[config.mk]
export PLATFORM = asap7
export DESIGN_NAME = pipelined_adder
export DESIGN_NICKNAME = d
export VERILOG_FILES = /design/src/rtl/adder_pkg.sv /design/src/rtl/adder_slice.sv /design/src/rtl/pipelined_adder_chk.sv /design/src/rtl/pipelined_adder.sv
export SDC_FILE = /design/constraint.sdc
export NUM_CORES = 1
export LEC_CHECK = 0
export BUFFER_PORTS_ARGS = -buffer_cell BUFx2_ASAP7_75t_R
export CORE_MARGIN = 0.75
export CORE_UTILIZATION = 60
export CORNER = TC
export CTS_BUF_LIST = BUFx8_ASAP7_75t_R BUFx16f_ASAP7_75t_R
export CTS_CLUSTER_DIAMETER = 5
export DETAILED_ROUTE_END_ITERATION = 10
export MAX_ROUTING_LAYER = M5
export PLACE_DENSITY = 0.83
export SKIP_LAST_GASP = 1
export SLEW_MARGIN = 25
export SYNTH_ARGS = -nofsm -noshare
export SYNTH_HDL_FRONTEND = slang
export SYNTH_SLANG_ARGS = --single-unit
export TNS_END_PERCENT = 30
[constraint.sdc]
# times in ps, capacitances in fF
create_clock -name clk -period 1115 [get_ports clk]
set_input_delay 111.5 -clock clk [delete_from_list [all_inputs] [get_ports clk]]
set_output_delay 111.5 -clock clk [all_outputs]
set_load 2 [all_outputs]
[src/rtl/adder_pkg.sv]
// Shared types and parameter checks for the pipelined add/subtract unit.
package adder_pkg;

    typedef enum logic {
        OP_ADD = 1'b0,
        OP_SUB = 1'b1
    } add_op_e;

    typedef struct packed {
        logic carry;
        logic overflow;
        logic zero;
    } add_flags_t;

    // Legal geometry: at least two bits, 1..width slices, and equal-sized slices.
    function automatic bit check_stages(input int width, input int stages);
        return (width >= 2) && (stages >= 1) && (stages <= width) && ((width % stages) == 0);
    endfunction

endpackage

[src/rtl/adder_slice.sv]
// Combinational ripple-carry slice; also exposes the carry entering its top bit
// so the final slice can derive signed overflow.
module adder_slice #(
    parameter int W = 8
) (
    input  logic [W-1:0] a,
    input  logic [W-1:0] b,
    input  logic         cin,
    output logic [W-1:0] s,
    output logic         cout,
    output logic         c_msb_in
);

    logic [W:0] carry_s;

    // Ripple the carry through the slice, bit by bit.
    always_comb begin
        carry_s    = {(W+1){1'b0}};
        s          = {W{1'b0}};
        carry_s[0] = cin;
        for (int i = 0; i < W; i++) begin
            s[i]         = a[i] ^ b[i] ^ carry_s[i];
            carry_s[i+1] = (a[i] & b[i]) | (carry_s[i] & (a[i] ^ b[i]));
        end
    end

    assign cout     = carry_s[W];
    assign c_msb_in = carry_s[W-1];

endmodule

[src/rtl/pipelined_adder_chk.sv]
// Elaboration-time guard on the WIDTH/STAGES geometry of pipelined_adder.
module pipelined_adder_chk
    import adder_pkg::*;
#(
    parameter int WIDTH  = 32,
    parameter int STAGES = 4
) ();

    if (!check_stages(WIDTH, STAGES)) begin : g_bad_params
        $error("pipelined_adder: WIDTH must be >= 2 and divisible by STAGES (1..WIDTH)");
    end

endmodule

[src/rtl/pipelined_adder.sv]
// Pipelined add/subtract unit: the carry chain is cut into STAGES equal slices,
// one register rank per slice, with a single global enable for backpressure.
module pipelined_adder
    import adder_pkg::*;
#(
    parameter int WIDTH  = 32,
    parameter int STAGES = 4
) (
    input  logic             clk,
    input  logic             reset,
    input  logic             in_valid,
    output logic             in_ready,
    input  logic [WIDTH-1:0] in_a,
    input  logic [WIDTH-1:0] in_b,
    input  logic             in_op,
    output logic             out_valid,
    input  logic             out_ready,
    output logic [WIDTH-1:0] out_sum,
    output logic             out_carry,
    output logic             out_overflow,
    output logic             out_zero
);

    localparam int SLICE = WIDTH / STAGES;
    localparam int LAST  = STAGES - 1;

    pipelined_adder_chk #(.WIDTH(WIDTH), .STAGES(STAGES)) u_chk ();

    add_op_e                       op_s;
    logic                          advance_s;
    logic [STAGES-1:0]             valid_r;
    logic [STAGES-1:0]             carry_r;
    logic [WIDTH-1:0]              a_r     [STAGES];
    logic [WIDTH-1:0]              b_r     [STAGES];
    logic [WIDTH-1:0]              sum_r   [STAGES];
    logic                          overflow_r;
    logic                          zero_r;

    logic [WIDTH-1:0]              stg_a_s    [STAGES];
    logic [WIDTH-1:0]              stg_b_s    [STAGES];
    logic [WIDTH-1:0]              stg_sum_s  [STAGES];
    logic [WIDTH-1:0]              stg_next_s [STAGES];
    logic [STAGES-1:0]             stg_cin_s;
    logic [STAGES-1:0][SLICE-1:0]  slice_s;
    logic [STAGES-1:0]             slice_cout_s;
    logic                          last_cmsb_s;
    logic                          overflow_s;
    logic                          zero_s;

    assign op_s      = add_op_e'(in_op);
    assign advance_s = ~valid_r[LAST] | out_ready;
    assign in_ready  = advance_s;

    // Stage operands: stage 0 from the ports (b inverted for SUB), later stages from the previous rank.
    always_comb begin
        stg_a_s[0]   = in_a;
        stg_b_s[0]   = (op_s == OP_SUB) ? ~in_b : in_b;
        stg_cin_s    = {STAGES{1'b0}};
        stg_cin_s[0] = (op_s == OP_SUB) ? 1'b1 : 1'b0;
        stg_sum_s[0] = {WIDTH{1'b0}};
        for (int k = 1; k < STAGES; k++) begin
            stg_a_s[k]   = a_r[k-1];
            stg_b_s[k]   = b_r[k-1];
            stg_cin_s[k] = carry_r[k-1];
            stg_sum_s[k] = sum_r[k-1];
        end
    end

    for (genvar k = 0; k < STAGES; k++) begin : g_stage
        if (k == LAST) begin : g_last
            adder_slice #(.W(SLICE)) u_slice (
                .a        (stg_a_s[k][k*SLICE +: SLICE]),
                .b        (stg_b_s[k][k*SLICE +: SLICE]),
                .cin      (stg_cin_s[k]),
                .s        (slice_s[k]),
                .cout     (slice_cout_s[k]),
                .c_msb_in (last_cmsb_s)
            );
        end else begin : g_mid
            logic cmsb_unused_s;
            adder_slice #(.W(SLICE)) u_slice (
                .a        (stg_a_s[k][k*SLICE +: SLICE]),
                .b        (stg_b_s[k][k*SLICE +: SLICE]),
                .cin      (stg_cin_s[k]),
                .s        (slice_s[k]),
                .cout     (slice_cout_s[k]),
                .c_msb_in (cmsb_unused_s)
            );
        end
    end

    // Merge each stage's freshly computed slice into the partial result it carries along.
    always_comb begin
        for (int k = 0; k < STAGES; k++) begin
            stg_next_s[k]                  = stg_sum_s[k];
            stg_next_s[k][k*SLICE +: SLICE] = slice_s[k];
        end
    end

    // Flags come from the last slice, on the fully assembled result.
    always_comb begin
        overflow_s = last_cmsb_s ^ slice_cout_s[LAST];
        zero_s     = (stg_next_s[LAST] == {WIDTH{1'b0}});
    end

    // Pipeline ranks: everything shifts together when the output side can take a word, else holds.
    always_ff @(posedge clk or posedge reset) begin
        if (reset) begin
            valid_r    <= {STAGES{1'b0}};
            carry_r    <= {STAGES{1'b0}};
            overflow_r <= 1'b0;
            zero_r     <= 1'b0;
            for (int k = 0; k < STAGES; k++) begin
                a_r[k]   <= {WIDTH{1'b0}};
                b_r[k]   <= {WIDTH{1'b0}};
                sum_r[k] <= {WIDTH{1'b0}};
            end
        end else if (advance_s) begin
            valid_r[0] <= in_valid;
            for (int k = 1; k < STAGES; k++) begin
                valid_r[k] <= valid_r[k-1];
            end
            for (int k = 0; k < STAGES; k++) begin
                a_r[k]     <= stg_a_s[k];
                b_r[k]     <= stg_b_s[k];
                sum_r[k]   <= stg_next_s[k];
                carry_r[k] <= slice_cout_s[k];
            end
            overflow_r <= overflow_s;
            zero_r     <= zero_s;
        end
    end

    assign out_valid    = valid_r[LAST];
    assign out_sum      = sum_r[LAST];
    assign out_carry    = carry_r[LAST];
    assign out_overflow = overflow_r;
    assign out_zero     = zero_r;

endmodule

[asap7_excerpts/config.mk]
# From asap7/config.mk (excerpt)
# A value set with ?= is a default, which the design's own settings replace.
export DONT_USE_CELLS          = *x1p*_ASAP7* *xp*_ASAP7*
export DONT_USE_CELLS          += SDF* ICG*
export MIN_ROUTING_LAYER       ?= M2
export MIN_CLK_ROUTING_LAYER   ?= M4
export MAX_ROUTING_LAYER       ?= M7
[asap7_excerpts/tech.lef]
# From asap7/lef/asap7_tech_1x_201209.lef (excerpt)
LAYER M1
  TYPE ROUTING ;
  DIRECTION VERTICAL ;
  PITCH 0.036 ;
  WIDTH 0.018 ;
END M1
LAYER M2
  TYPE ROUTING ;
  DIRECTION HORIZONTAL ;
  WIDTH 0.018 ;
  PITCH 0.045 0.036 ;
END M2
LAYER M3
  TYPE ROUTING ;
  DIRECTION VERTICAL ;
  PITCH 0.036 ;
  WIDTH 0.018 ;
END M3
LAYER M4
  TYPE ROUTING ;
  DIRECTION HORIZONTAL ;
  PITCH 0.048 ;
  WIDTH 0.024 ;
END M4
LAYER M5
  TYPE ROUTING ;
  DIRECTION VERTICAL ;
  PITCH 0.048 ;
  WIDTH 0.024 ;
END M5
LAYER M6
  TYPE ROUTING ;
  DIRECTION HORIZONTAL ;
  PITCH 0.064 ;
  WIDTH 0.032 ;
END M6
LAYER M7
  TYPE ROUTING ;
  DIRECTION VERTICAL ;
  PITCH 0.064 ;
  WIDTH 0.032 ;
  TYPE ROUTING ;
  DIRECTION VERTICAL ;
END M7
# From asap7/lef/asap7sc7p5t_28_R_1x_220121a.lef (excerpt)
SITE asap7sc7p5t
  CLASS CORE ;
  SIZE 0.054 BY 0.270 ;
END asap7sc7p5t
[asap7_excerpts/setRC.tcl]
# From asap7/setRC.tcl (excerpt)
# kohm/um and fF/um, for estimates until the routed wires are extracted.
set_layer_rc -layer M2 -resistance 4.62311E-02 -capacitance 1.84542E-01
set_layer_rc -layer M3 -resistance 3.63251E-02 -capacitance 1.53955E-01
set_layer_rc -layer M4 -resistance 2.03083E-02 -capacitance 1.89434E-01
set_layer_rc -layer M5 -resistance 1.93005E-02 -capacitance 1.71593E-01
set_layer_rc -layer M6 -resistance 1.18619E-02 -capacitance 1.76146E-01
set_layer_rc -layer M7 -resistance 1.25311E-02 -capacitance 1.47030E-01
set_wire_rc -signal -resistance 3.23151E-02 -capacitance 1.73323E-01
set_wire_rc -clock -resistance 5.13971E-02 -capacitance 1.44549E-01
[asap7_excerpts/cells.lib]
/* Parts of the Liberty data used for synthesis and timing (excerpt, values as in the source).
   Cells: for some kinds of gate, the type with the most instances after synthesis (run 1). Some
   cells of the worst setup path after layout (run 1) are included. Some of that path's arcs have
   their delay table, with only the index points near the path's slews and loads. Of an arc's
   conditions, only those that set its delay on the path are kept. Further tables are examples, with
   their first few index points only. Units and nominal conditions, the same in each file, are given
   once. Everything else is left out. */
/* asap7/lib/NLDM/asap7sc7p5t_INVBUF_RVT_TT_nldm_220122.lib.gz */
library (asap7sc7p5t_INVBUF_RVT_TT_nldm_211120) {
  delay_model : table_lookup;
  capacitive_load_unit (1,ff);
  leakage_power_unit : "1pW";
  time_unit : "1ps";
  voltage_unit : "1V";
  nom_temperature : 25;
  nom_voltage : 0.7;
  operating_conditions (PVT_0P7V_25C) {
    process : 1;
    temperature : 25;
    voltage : 0.7;
  }
  lu_table_template (delay_template_7x7_x1) {
    variable_1 : input_net_transition;
    variable_2 : total_output_net_capacitance;
  }
  cell (BUFx24_ASAP7_75t_R) {
    area : 0.4374;
    pin (Y) {
      direction : output;
      function : "A";
      timing () {
        related_pin : "A";
        timing_sense : positive_unate;
        timing_type : combinational;
        cell_fall (delay_template_7x7_x1) {
          index_1 ("20, 40, 80");
          index_2 ("23.04, 46.08, 92.16");
          values ( \
            "33.0749, 38.2496, 47.2274", \
            "40.3835, 45.5676, 54.557", \
            "51.9473, 57.3235, 66.4244" \
          );
        }
      }
    }
    pin (A) {
      direction : input;
      capacitance : 2.35026;
    }
  }
  cell (INVx11_ASAP7_75t_R) {
    area : 0.18954;
    pin (Y) {
      direction : output;
      function : "!A";
      timing () {
        related_pin : "A";
        timing_sense : negative_unate;
        timing_type : combinational;
        cell_fall (delay_template_7x7_x1) {
          index_1 ("160, 320");
          index_2 ("92.16, 184.32");
          values ( \
            "78.6057, 114.146", \
            "105.594, 154.475" \
          );
        }
      }
    }
    pin (A) {
      direction : input;
      capacitance : 6.33283;
    }
  }
  cell (INVx1_ASAP7_75t_R) {
    area : 0.04374;
    leakage_power () {
      value : 51.1588;
    }
    pin (Y) {
      direction : output;
      function : "!A";
    }
    pin (A) {
      direction : input;
      capacitance : 0.619928;
    }
  }
}
/* asap7/lib/NLDM/asap7sc7p5t_OA_RVT_TT_nldm_211120.lib.gz */
library (asap7sc7p5t_OA_RVT_TT_nldm_211120) {
  lu_table_template (delay_template_7x7_x1) {
    variable_1 : input_net_transition;
    variable_2 : total_output_net_capacitance;
  }
  cell (OA21x2_ASAP7_75t_R) {
    area : 0.10206;
    pin (Y) {
      direction : output;
      function : "(A1 * B) + (A2 * B)";
      timing () {
        related_pin : "B";
        timing_sense : positive_unate;
        timing_type : combinational;
        when : "(A1 * !A2)";
        cell_rise (delay_template_7x7_x1) {
          index_1 ("20, 40, 80");
          index_2 ("1.44, 2.88, 5.76");
          values ( \
            "25.2324, 28.9025, 35.2839", \
            "29.2952, 33.0099, 39.4472", \
            "35.3927, 39.2085, 45.718" \
          );
        }
      }
    }
    pin (A1) {
      direction : input;
      capacitance : 0.554684;
    }
    pin (A2) {
      direction : input;
      capacitance : 0.584891;
    }
    pin (B) {
      direction : input;
      capacitance : 0.572654;
    }
  }
}
/* asap7/lib/NLDM/asap7sc7p5t_SEQ_RVT_TT_nldm_220123.lib */
library (asap7sc7p5t_SEQ_RVT_TT_nldm_220123) {
  lu_table_template (delay_template_7x7) {
    variable_1 : input_net_transition;
    variable_2 : total_output_net_capacitance;
  }
  power_lut_template (passive_power_template_7x1) {
    variable_1 : input_transition_time;
  }
  cell (DFFASRHQNx1_ASAP7_75t_R) {
    area : 0.37908;
    leakage_power () {
      value : 288.555;
    }
    pin (QN) {
      direction : output;
      function : "IQN";
      timing () {
        related_pin : "CLK";
        timing_sense : non_unate;
        timing_type : rising_edge;
        cell_fall (delay_template_7x7) {
          index_1 ("10, 20");
          index_2 ("1.44, 2.88");
          values ( \
            "59.8579, 68.9454", \
            "63.2169, 72.3062" \
          );
        }
      }
    }
    pin (CLK) {
      direction : input;
      capacitance : 0.462899;
      internal_power () {
        when : "(!D * !RESETN * !SETN * !QN)";
        rise_power (passive_power_template_7x1) {
          index_1 ("5, 10, 20");
          values ( \
            "0.267014, 0.264108, 0.259228" \
          );
        }
      }
    }
    pin (D) {
      direction : input;
      capacitance : 0.561679;
    }
    pin (RESETN) {
      direction : input;
      capacitance : 0.73979;
    }
    pin (SETN) {
      direction : input;
      capacitance : 1.07945;
    }
    ff (IQN,IQNN) {
      clear : "!SETN";
      clocked_on : "CLK";
      next_state : "!D";
      preset : "!RESETN";
    }
  }
}
/* asap7/lib/NLDM/asap7sc7p5t_SIMPLE_RVT_TT_nldm_211120.lib.gz */
library (asap7sc7p5t_SIMPLE_RVT_TT_nldm_211120) {
  lu_table_template (delay_template_7x7_x1) {
    variable_1 : input_net_transition;
    variable_2 : total_output_net_capacitance;
  }
  power_lut_template (power_template_7x7_x1) {
    variable_1 : input_transition_time;
    variable_2 : total_output_net_capacitance;
  }
  cell (AND2x2_ASAP7_75t_R) {
    area : 0.08748;
    leakage_power () {
      value : 149.786;
    }
    pin (Y) {
      direction : output;
      function : "(A * B)";
      internal_power () {
        related_pin : "B";
        rise_power (power_template_7x7_x1) {
          index_1 ("5, 10");
          index_2 ("1.44, 2.88, 5.76");
          values ( \
            "0.175097, 0.183024, 0.191141", \
            "0.171715, 0.179555, 0.187858" \
          );
        }
      }
    }
    pin (A) {
      direction : input;
      capacitance : 0.483326;
    }
    pin (B) {
      direction : input;
      capacitance : 0.526322;
    }
  }
  cell (NAND2x1_ASAP7_75t_R) {
    area : 0.08748;
    pin (Y) {
      direction : output;
      function : "(!A) + (!B)";
      timing () {
        related_pin : "B";
        timing_sense : negative_unate;
        timing_type : combinational;
        cell_rise (delay_template_7x7_x1) {
          index_1 ("80, 160");
          index_2 ("0.72, 1.44, 2.88");
          values ( \
            "24.1527, 30.6965, 40.686", \
            "33.4962, 42.2914, 56.0224" \
          );
        }
      }
    }
    pin (A) {
      direction : input;
      capacitance : 0.990183;
    }
    pin (B) {
      direction : input;
      capacitance : 0.990331;
    }
  }
  cell (NOR2x2_ASAP7_75t_R) {
    area : 0.1458;
    pin (Y) {
      direction : output;
      function : "(!A * !B)";
      timing () {
        related_pin : "A";
        timing_sense : negative_unate;
        timing_type : combinational;
        cell_rise (delay_template_7x7_x1) {
          index_1 ("20, 40");
          index_2 ("1.44, 2.88");
          values ( \
            "13.3093, 16.5588", \
            "16.4824, 20.3832" \
          );
        }
      }
    }
    pin (A) {
      direction : input;
      capacitance : 1.93079;
    }
    pin (B) {
      direction : input;
      capacitance : 2.05083;
    }
  }
}
# ---- Use of the excerpt's cells after synthesis (run 1)
# cell n total_area_um2
set synth_cells_by_type {}
lappend synth_cells_by_type {DFFASRHQNx1 186 70.509}
lappend synth_cells_by_type {INVx1 113 4.943}
lappend synth_cells_by_type {AND2x2 88 7.698}
lappend synth_cells_by_type {NAND2x1 63 5.511}
lappend synth_cells_by_type {OA21x2 61 6.226}
lappend synth_cells_by_type {NOR2x2 1 0.146}
lappend synth_cells_by_type {{types not in the excerpt (19)} 281 33.636}
lappend synth_cells_by_type {{all cells} 793 128.668}

# ---- Cell delays on the worst setup path of the routed design (run 1)
# With extracted wires. A load is pins plus wire; the timer also models wire resistance, so a delay can differ from the table's value at that load.
dict set report layout_path_start {
  path_kind {reg-to-reg}
  launch_clk_at_ps 81.4
}
# cell pins edge_in_out wire_delay_in_ps in_slew_ps fanout load_cap_fF arc_delay_ps out_arrival_ps
set layout_arcs {}
lappend layout_arcs {DFFASRHQNx1 CLK->QN rise->fall 0.0 14.4 2 2.71 69.2 150.6}
lappend layout_arcs {NOR2x2 A->Y fall->rise 0.3 37.4 1 0.85 14.5 165.4}
lappend layout_arcs {BUFx3 A->Y rise->rise 0.1 12.8 90 66.97 99.1 264.5}
lappend layout_arcs {INVx11 A->Y rise->fall 2.5 218.5 125 112.47 64.1 331.2}
lappend layout_arcs {BUFx10 A->Y fall->fall 101.9 343.6 70 68.53 102.0 535.0}
lappend layout_arcs {BUFx24 A->Y fall->fall 7.5 75.8 90 82.28 53.4 596.0}
lappend layout_arcs {NAND2x1 B->Y fall->rise 31.2 107.4 1 0.62 26.4 653.6}
lappend layout_arcs {OA21x2 B->Y rise->rise 0.0 28.0 1 0.79 25.2 678.8}
dict set report layout_path_end {
  t_arrival_ps 678.8
  t_required_ps 1174.3
  setup_slack_ps 495.5
}

==> results of run 1 <==
-- metal layers --
metal | track usage [%] | vias up
M2 | 22.30 | 4122
M3 | 19.83 | 358
M1 | - | 2736
M7 | - | -
M6 | - | 0
M4 | 2.124 | 71
M5 | 2.818 | 0
-- metrics by stage --
stage / power, mW / worst slack (ps) / area, µm² / instances / utilization (%)
after floorplan: 0.6941 / 495.0 / 136.8 / 978 / -
after global placement: 0.7306 / 520.3 / 143.5 / 1151 / 67.27
after detailed placement: 0.7384 / 510.6 / 143.5 / 1151 / 67.27
after CTS: 0.9336 / 548.5 / 150.4 / 1183 / 70.49
after global routing: 0.9668 / 520.3 / 151.3 / 1185 / 70.90
final: 0.9324 / 495.5 / 151.3 / 1185 / 70.90
-- layout make-up --
cell class / instances / area share, %
flip-flops and latches: 186 / 46.61
multi-input cells: 449 / 32.05
repair buffers: 110 / 5.928
tie cells: 186 / 5.378
clock buffers: 21 / 3.971
inverters: 114 / 3.422
well taps: 108 / 2.082
clock inverters: 11 / 0.5590
-- cells in the final DEF (no fill, tap or decap), types with 16 or more instances in the layout --
master / n
BUFx2: 105
AND2x2: 88
NAND2x1: 63
AOI21x1: 68
INVx1: 113
XOR2x2: 30
AO21x1: 56
OA21x2: 61
DFFASRHQNx1: 186
NOR2x1: 36
TIEHIx1: 186
FAx1: 31
BUFx16f: 16
-- report_power, final --
part | switching (mW) | internal [mW] | total, mW
registers | 0.0525 | 0.323 | 0.376
logic | 0.191 | 0.170 | 0.361
clock network | 0.0790 | 0.117 | 0.196
total | 0.323 | 0.610 | 0.932
-- synthesized netlist by cell type, drive strengths merged --
cell,count
DFFASRHQN,186
INV,114
AND2,88
AOI21,68
NAND2,63
OA21,61
AO21,56
BUF,43
NOR2,37
FA,31
XOR2,30
AND4,6
AND3,2
AND5,2
XNOR2,2
AO31,1
OA211,1
OR3,1
TIEHI,1
-- cells by family after synthesis --
kind of cell / count (synthesis) / synth area share [%]
AND/OR/NAND/NOR: 199 / 13.69
AO/OA/AOI/OAI: 187 / 15.08
flip-flops: 186 / 54.80
buffers and inverters: 157 / 7.490
XOR/XNOR: 32 / 3.989
adder cells (fa/ha/maj): 31 / 4.918
other: 1 / 0.03399
-- state kept, by name, summed over array words and instances, names as in the netlist --
name and count:
out_overflow 1, valid_r 4, a_r 48, carry_r 4, out_sum 32, b_r 48
stg_next_s 48, out_zero 1
-- critical path: stages (launching register included) --
cell and delay (ps):
DFFASRHQNx1 69, NOR2x2 15, BUFx3 99, INVx11 64
BUFx10 102, BUFx24 53, NAND2x1 26, OA21x2 25
-- worst min-delay path by stage --
stage / start / endpoint / slack (ps) / cells after the start
after floorplan: valid_r[2] / valid_r[3] / 53 / 1
after global routing: in_a[26] / a_r[122] / 44 / 2
final: in_a[28] / a_r[124] / 48 / 2
after global placement: valid_r[2] / valid_r[3] / 54 / 1
after CTS: in_a[26] / a_r[122] / 52 / 2
after detailed placement: valid_r[2] / valid_r[3] / 55 / 1
==> metrics, run 1 <==
run status finished, violations left; violated checks slew limit; Tmin final 619.5 ps; CTS tree done; first-pass GRT wire length 3265 µm; Reg2Reg Launch Point valid_r[3]; DRT M2 WL 686 µm; ANT nets after route 0; Setup crit end kind register; synthesis-stage register bit count 186; Die Ht 16.14 µm; Core Area 213.4 µm²; Warnings, synthesis 1; Setup crit end b_r[61]; Cell Pwr Density 6164 mW/mm²; setup TNS 0 ps; Num CTS Buffers 17; peak supply drop 0.002013 V; M4 wire length 143 µm; Fin Hold WS 48.42 ps; largest net degree at the start of global routing 160; hold-fix buffers at CTS 0; RSZ-0062 raised after global routing false; Setup violations, final 0; CTS Buffer Depth 2; die width 16.14 µm; Tcrit/Tclk final 55.56%; Cells after Synth 793; later-pin clock latency in the skew report 81 ps; HPWL Detailed 1304 µm; cells on worst reg2reg path 7; reg-to-reg slack, setup 495 ps; M3 wire length 1039 µm; count of port buffers added during placement 105; critical path type reg2reg; die area 260.6 µm²; global route total overflow 0; sequential area share after synthesis 54.80%; ant diodes 0; post-synth top area cell DFFASRHQNx1; drt drc 0; Multi-input gate area 48.48 µm²; Syn-to-layout area delta 17.56%; Worst Path Max Fanout 125; Data required, critical path 1174 ps; Routability Congestion 0.6005; initial core utilization 60.30%; synth top area cells DFFASRHQNx1 55%, AOI21x1 6.2%, AND2x2 6.0%; drt via density 6.149; Std-Cell Rows 54; WL final 1926 µm; initial drt markers 208; CP Launch Type register; worst flop-to-flop path endpoint b_r[61]; Top Layer Used M5; drt pass-1 iters 3; mean post-synth cell area 0.1623 µm²; share of cells above drive strength 1 30.36%; final hold viol count 0; Max-Cap Viols 0; Routed WL per cell 1.625 µm; Unique masters post-synth 25; IO Count 106; max-slew violation count 55; vias in the first global route 6959; Synth top area share 54.80%; post-synthesis instance area 128.7 µm²; max frequency 1614 MHz; Fillers 1083; Nets 1164; Slew headroom -8.595%; post-CTS setup buffers 0; H-tree depth 4; Clock Skew 10.48 ps; Total GRT Usage 12.45%; Worst setup startpoint valid_r[3]; Seq. cell area 70.51 µm²; Lkg Pwr 94.01 nW; min-delay worst type in2reg; CTS root buf BUFx8; via count 7287; WP data arrival 679 ps; clk sink count 186; post_cts resized 0; clk slew on worst S/H paths 15 ps; Worst-Margin Slew 347.5 ps
Power figures use the tool's default switching activity.
==> run 2, diff against run 1 <==
- ABC_AREA: unset -> 1
- CORE_UTILIZATION: 60 -> 59
- PLACE_DENSITY: 0.83 -> 0.82
- clock period: 1115 -> 607 ps (I/O delays scaled with it)
==> metrics, run 2 <==
critical path type reg2reg (unchanged); Syn-to-layout area delta 19.24% (was 17.56%); cells on worst reg2reg path 20 (was 7); placed cell area 144.2 µm² (was 143.5 µm²); M4 usage 2.609% (was 2.124%); Lkg Pwr 88.89 nW (was 94.01 nW); Slew headroom 11.53% (was -8.595%); initial drt markers 261 (was 208); share of cells above drive strength 1 20.00% (was 30.36%); Tcrit/Tclk final 85.84% (was 55.56%); CTS Buffer Depth 2 (unchanged); Clock Skew 8.130 ps (was 10.48 ps); Synth top area share 55.11% (was 54.80%); post-synthesis instance area 127.9 µm² (was 128.7 µm²); count of port buffers added during placement 105 (unchanged); Fin Hold WS 3.029 ps (was 48.42 ps); WL final 2001 µm (was 1926 µm); Routability Congestion 0.5874 (was 0.6005); slowest cell on the critical path FAx1 (was BUFx10); CTS tree done (unchanged); initial core utilization 59.74% (was 60.30%); top-count cell post-synth DFFASRHQNx1 (unchanged); M2 Use GR 24.56% (was 22.30%); Die Ht 16.23 µm (was 16.14 µm); Num CTS Buffers 17 (unchanged); most frequent cells in the layout 186 x DFFASRHQNx1, 186 x TIEHIx1, 185 x AO21x1, 139 x INVx1, 137 x NOR2x1 (was 186 x DFFASRHQNx1, 186 x TIEHIx1, 113 x INVx1, 105 x BUFx2, 88 x AND2x2); max frequency 1919 MHz (was 1614 MHz); Cell Pwr Density 11660 mW/mm² (was 6164 mW/mm²); final worst slack 85.98 ps (was 495.5 ps); Nets 1222 (was 1164); Warnings, synthesis 1 (unchanged); clk slew on worst S/H paths 14 ps (was 15 ps); Setup violations, final 0 (unchanged); Reg2Reg Launch Point b_r[56] (was valid_r[3]); WP data arrival 577 ps (was 679 ps); Top FF cell, synth DFFASRHQNx1 (unchanged); Max-Cap Viols 0 (unchanged); vias in the first global route 7218 (was 6959); worst flop-to-flop path endpoint out_zero (was b_r[61]); HPWL Detailed 1409 µm (was 1304 µm); grt peak-use layer M2 (unchanged); Placement Setup Slack 94.43 ps (was 510.6 ps); ant diodes 0 (unchanged); CP Launch Type register (unchanged); first-pass GRT wire length 3408 µm (was 3265 µm); IO Count 106 (unchanged); fin area 152.6 µm² (was 151.3 µm²); synth top area cells DFFASRHQNx1 55%, AO21x1 13%, NOR2x1 9.4% (was DFFASRHQNx1 55%, AOI21x1 6.2%, AND2x2 6.0%); Core Area 214.2 µm² (was 213.4 µm²); Std-Cell Rows 54 (unchanged); Fillers 1067 (was 1083); post-CTS setup buffers 0 (unchanged); synthesis-stage register bit count 186 (unchanged); mean post-synth cell area 0.1530 µm² (was 0.1623 µm²); Async SR Flop Fraction 100.0% (unchanged); Unique masters post-synth 23 (was 25); H-tree depth 4 (unchanged); drt via density 6.162 (was 6.149); ANT nets after route 0 (unchanged); Total GRT Usage 12.91% (was 12.45%); post-synth top area cell DFFASRHQNx1 (unchanged); drt drc 0 (unchanged); Data required, critical path 663 ps (was 1174 ps); Worst-Margin Slew 283.1 ps (was 347.5 ps); reg-to-reg slack, setup 86 ps (was 495 ps); Global Route M3 Usage 19.12% (was 19.83%); die area 263.3 µm² (was 260.6 µm²); via count 7659 (was 7287); largest net degree at the start of global routing 120 (was 160); die width 16.23 µm (was 16.14 µm); run status finished clean (was finished, violations left); max-slew violation count 0 (was 55); Cells after Synth 836 (was 793); Crit path top cell by count FAx1; CTS root buf BUFx8 (unchanged); peak supply drop 0.003734 V (was 0.002013 V); Worst Path Max Fanout 2 (was 125); setup TNS 0 ps (unchanged); sequential area share after synthesis 55.11% (was 54.80%); Worst setup startpoint b_r[56] (was valid_r[3]); synth cell count leaders 186 x DFFASRHQNx1, 185 x AO21x1, 140 x INVx1 (was 186 x DFFASRHQNx1, 113 x INVx1, 88 x AND2x2); clk sink count 186 (unchanged); drt pass-1 iters 4 (was 3); critical-path cell list INVx1, FAx1, INVx1, FAx1, INVx1, FAx1, INVx1, FAx1, INVx1, FAx1, INVx1, FAx1, FAx1, INVx1, FAx1, NOR2x1, NAND2x1, NOR2x1, NAND3x1, OAI21x1 (was NOR2x2, BUFx3, INVx11, BUFx10, BUFx24, NAND2x1, OA21x2); RSZ-0062 raised after global routing false (unchanged); critical path's largest stage delay 64 ps (was 102 ps); total power 1.779 mW (was 932.4 µW); later-pin clock latency in the skew report 82 ps (was 81 ps); min-delay worst type in2async (was in2reg); Routed WL per cell 1.610 µm (was 1.625 µm); global route total overflow 0 (unchanged); Setup crit end kind register (unchanged); Tmin final 521.0 ps (was 619.5 ps); final hold viol count 0 (unchanged)
==> run 2: cell types whose count changed after synthesis, sizes merged, moves of 52 or more <==
cell	before	now
OA21	61	1
AO21	56	185
NAND2	63	11
AND2	88	34
AOI21	68	1
NOR2	37	138
==> run 2: logic make-up (layout without fill, tap and decap cells) <==
logic type | count (synthesis) | in the layout | share of synthesized area (%)
other cells | 1 | 186 | 0.03419
fa+ha+maj | 31 | 31 | 4.946
compound gates | 214 | 214 | 15.30
buf+inv | 185 | 299 | 7.692
simple gates | 188 | 188 | 13.03
flops | 186 | 186 | 55.11
xor+xnor | 31 | 31 | 3.886
==> run 2: worst max path at each step <==
stage               end  slack (ps)  cells after the start
3_5_place_dp   out_zero          94                     20
6_report       out_zero          86                     20
2_1_floorplan  a_r[104]          38                      1
3_3_place_gp   out_zero         104                     20
4_1_cts        out_zero          86                     20
5_1_grt        out_zero          56                     20
==> run 2: metal layers <==
layer	wire length, µm	part of all wire, %
M3	985	49
M7	0	0
M4	194	9.7
M6	0	0
M5	60	3.0
M2	762	38
==> run 2: through the flow <==
step                      std cells  utilization, %
after global placement         1197           67.32
after global routing           1243           71.24
after detailed placement       1197           67.32
after CTS                      1242           71.20
final                          1243           71.24
after floorplan                1021               -
==> run 2: critical path: cells and delay by family, from the launching register on <==
kind,cells,cell delay (ps)
adder cells (fa/ha/maj),8,245
AO/OA/AOI/OAI,1,12
buffers and inverters,7,129
flip-flops,1,54
AND/OR/NAND/NOR,4,57
==> run 2: timing repair <==
item	in CTS	in global routing
hold buffers	13	1
resized for setup	0	0
endpoints found under the hold margin	13	1
endpoints found under the setup margin	0	0
==> run 2: final cells by class <==
class                           count  area (µm²)  area share [%]
Multi-Input combinational cell    464       47.55           31.17
Clock buffer                       17       5.307           3.479
Timing Repair Buffer              126       9.579           6.279
Clock inverter                     15       2.056           1.348
Tap cell                          108       3.149           2.064
Inverter                          141       6.269           4.110
Tie cell                          186       8.136           5.333
Sequential cell                   186       70.51           46.22
==> run 2: report_power, final <==
| group | switching (mW) | internal (mW) |
|---|---|---|
| clock network | 0.157 | 0.199 |
| registers | 0.0946 | 0.585 |
| logic | 0.409 | 0.333 |
==> run 3, diff against run 2 <==
- GPL_ROUTABILITY_DRIVEN: unset -> 0
- REMOVE_ABC_BUFFERS: unset -> 1
==> metrics, run 3 (synthesized netlist as in run 2, its figures left out) <==
peak supply drop 0.003783 V (was 0.003734 V); Crit path top cell by count FAx1 (unchanged); clk sink count 186 (unchanged); Clock Skew 7.223 ps (was 8.130 ps); initial core utilization 59.74% (unchanged); WHS Endpoint a_r[117]; CP delay by family, top adder cells (unchanged); RSZ-0062 raised after global routing false (unchanged); die width 16.23 µm (unchanged); post_cts resized 0 (unchanged); most frequent cells in the layout 186 x DFFASRHQNx1, 186 x TIEHIx1, 185 x AO21x1, 139 x INVx1, 137 x NOR2x1 (unchanged); Fillers 1029 (was 1067); Num CTS Buffers 17 (unchanged); CTS Buffer Depth 2 (unchanged); Setup violations, final 0 (unchanged); drt drc 0 (unchanged); Slew headroom 39.21% (was 11.53%); Placement Setup Slack 86.91 ps (was 94.43 ps); run status finished clean (unchanged); HPWL Detailed 1336 µm (was 1409 µm); Hold Crit Start in_a[21]; Syn-to-layout area delta 19.92% (was 19.24%); final worst slack 81.25 ps (was 85.98 ps); vias in the first global route 7383 (was 7218); later-pin clock latency in the skew report 80 ps (was 82 ps); H-tree depth 4 (unchanged); Worst Path Max Fanout 2 (unchanged); Tcrit/Tclk final 86.61% (was 85.84%); critical-path cell list INVx1, FAx1, INVx1, FAx1, INVx1, FAx1, INVx1, FAx1, INVx1, FAx1, INVx1, FAx1, FAx1, INVx1, FAx1, NOR2x1, NAND2x1, NOR2x1, NAND3x1, OAI21x1 (unchanged); Cell Pwr Density 11630 mW/mm² (was 11660 mW/mm²); Seq. cell area 70.51 µm² (unchanged); share of cells above drive strength 1 19.50% (was 20.00%); Core Area 214.2 µm² (unchanged); first-pass GRT wire length 3383 µm (was 3408 µm); Data required, critical path 663 ps (about the same); count of port buffers added during placement 105 (unchanged); Hold Path Depth 2; Nets 1215 (was 1222); clk slew on worst S/H paths 15 ps (was 14 ps); cells on worst reg2reg path 20 (unchanged); drt via density 6.148 (was 6.162); slowest cell on the critical path FAx1 (unchanged); worst flop-to-flop path endpoint out_zero (unchanged); WL final 2002 µm (was 2001 µm); reg-to-reg slack, setup 81 ps (was 86 ps); WP data arrival 582 ps (was 577 ps); Std-Cell Rows 54 (unchanged); Buf/Inv on CP 7 (unchanged); initial drt markers 238 (was 261); largest net degree at the start of global routing 190 (was 120); critical path's largest stage delay 63 ps (was 64 ps); Final Core Density 71.64% (was 71.24%); Total GRT Usage 12.83% (was 12.91%); max frequency 1902 MHz (was 1919 MHz); total power 1.785 mW (was 1.779 mW); drt pass-1 iters 4 (unchanged); critical path type reg2reg (unchanged); final hold viol count 0 (unchanged); Setup crit end kind register (unchanged); Lkg Pwr 91.45 nW (was 88.89 nW); Routed WL per cell 1.620 µm (was 1.610 µm); die area 263.3 µm² (unchanged); fin cells 1236 (was 1243); Reg2Reg Launch Point b_r[56] (unchanged); min-delay worst type in2reg (was in2async); Multi-input gate area 47.55 µm² (unchanged); Tmin final 525.7 ps (was 521.0 ps); Worst-Margin Slew 194.5 ps (was 283.1 ps); global route total overflow 0 (unchanged); CTS tree done (unchanged); IO Count 106 (unchanged); Max-Cap Viols 0 (unchanged); ant diodes 0 (unchanged); placed cells 1195 (was 1197); Die Ht 16.23 µm (unchanged); CP Launch Type register (unchanged); CTS root buf BUFx8 (unchanged); via count 7599 (was 7659); max-slew violation count 0 (unchanged); ANT nets after route 0 (unchanged)
==> run 3: where the power goes <==
part	leakage [nW]	switching, mW	total, mW	internal, mW
Clock	10.4	0.152	0.364	0.212
Combinational	48.8	0.400	0.741	0.341
Sequential	32.2	0.0940	0.679	0.585
==> run 3: metrics by stage <==
step	TNS, ps	hold slack, ps	area [µm²]
global route	0	0.1014	153.4
CTS	0	0.4513	151.7
detailed placement	0	57.83	144.0
finish	0	2.173	153.4
global placement	0	56.43	144.0
floorplan	-30061	54.67	132.4
==> run 3: how the worst max path moves through the flow <==
stage                    start        endpoint  slack, ps  cells after the start
floorplan           valid_r[3]  stg_next_s[64]       -313                      4
global placement       b_r[56]        out_zero         98                     20
detailed placement     b_r[56]        out_zero         87                     20
CTS                    b_r[56]        out_zero         82                     20
global route           b_r[56]        out_zero         48                     20
finish                 b_r[56]        out_zero         81                     20
==> run 3: what timing repair did <==
item / 4_1_cts / 5_1_grt
setup endpoints to repair: 0 / 0
hold buffers: 5 / 0
endpoints found under the hold margin: 5 / 0
setup buffers: 0 / 0
==> run 3: final cells by class <==
type,count,area share (%)
Sequential cell,186,45.96
Clock buffer,20,3.801
Timing Repair Buffer,119,6.842
Tie cell,186,5.303
Clock inverter,12,0.9693
Multi-Input combinational cell,464,30.99
Tap cell,108,2.053
Inverter,141,4.086
==> run 3: layer usage <==
layer	vias up	routed length [µm]	global-route usage [%]	part of all wire (%)
M3	433	1014	19.51	51
M2	4226	717	23.43	36
M4	76	197	2.759	9.8
M7	-	0	-	0
M6	0	0	-	0
M5	0	73	2.993	3.6
M1	2864	-	-	-
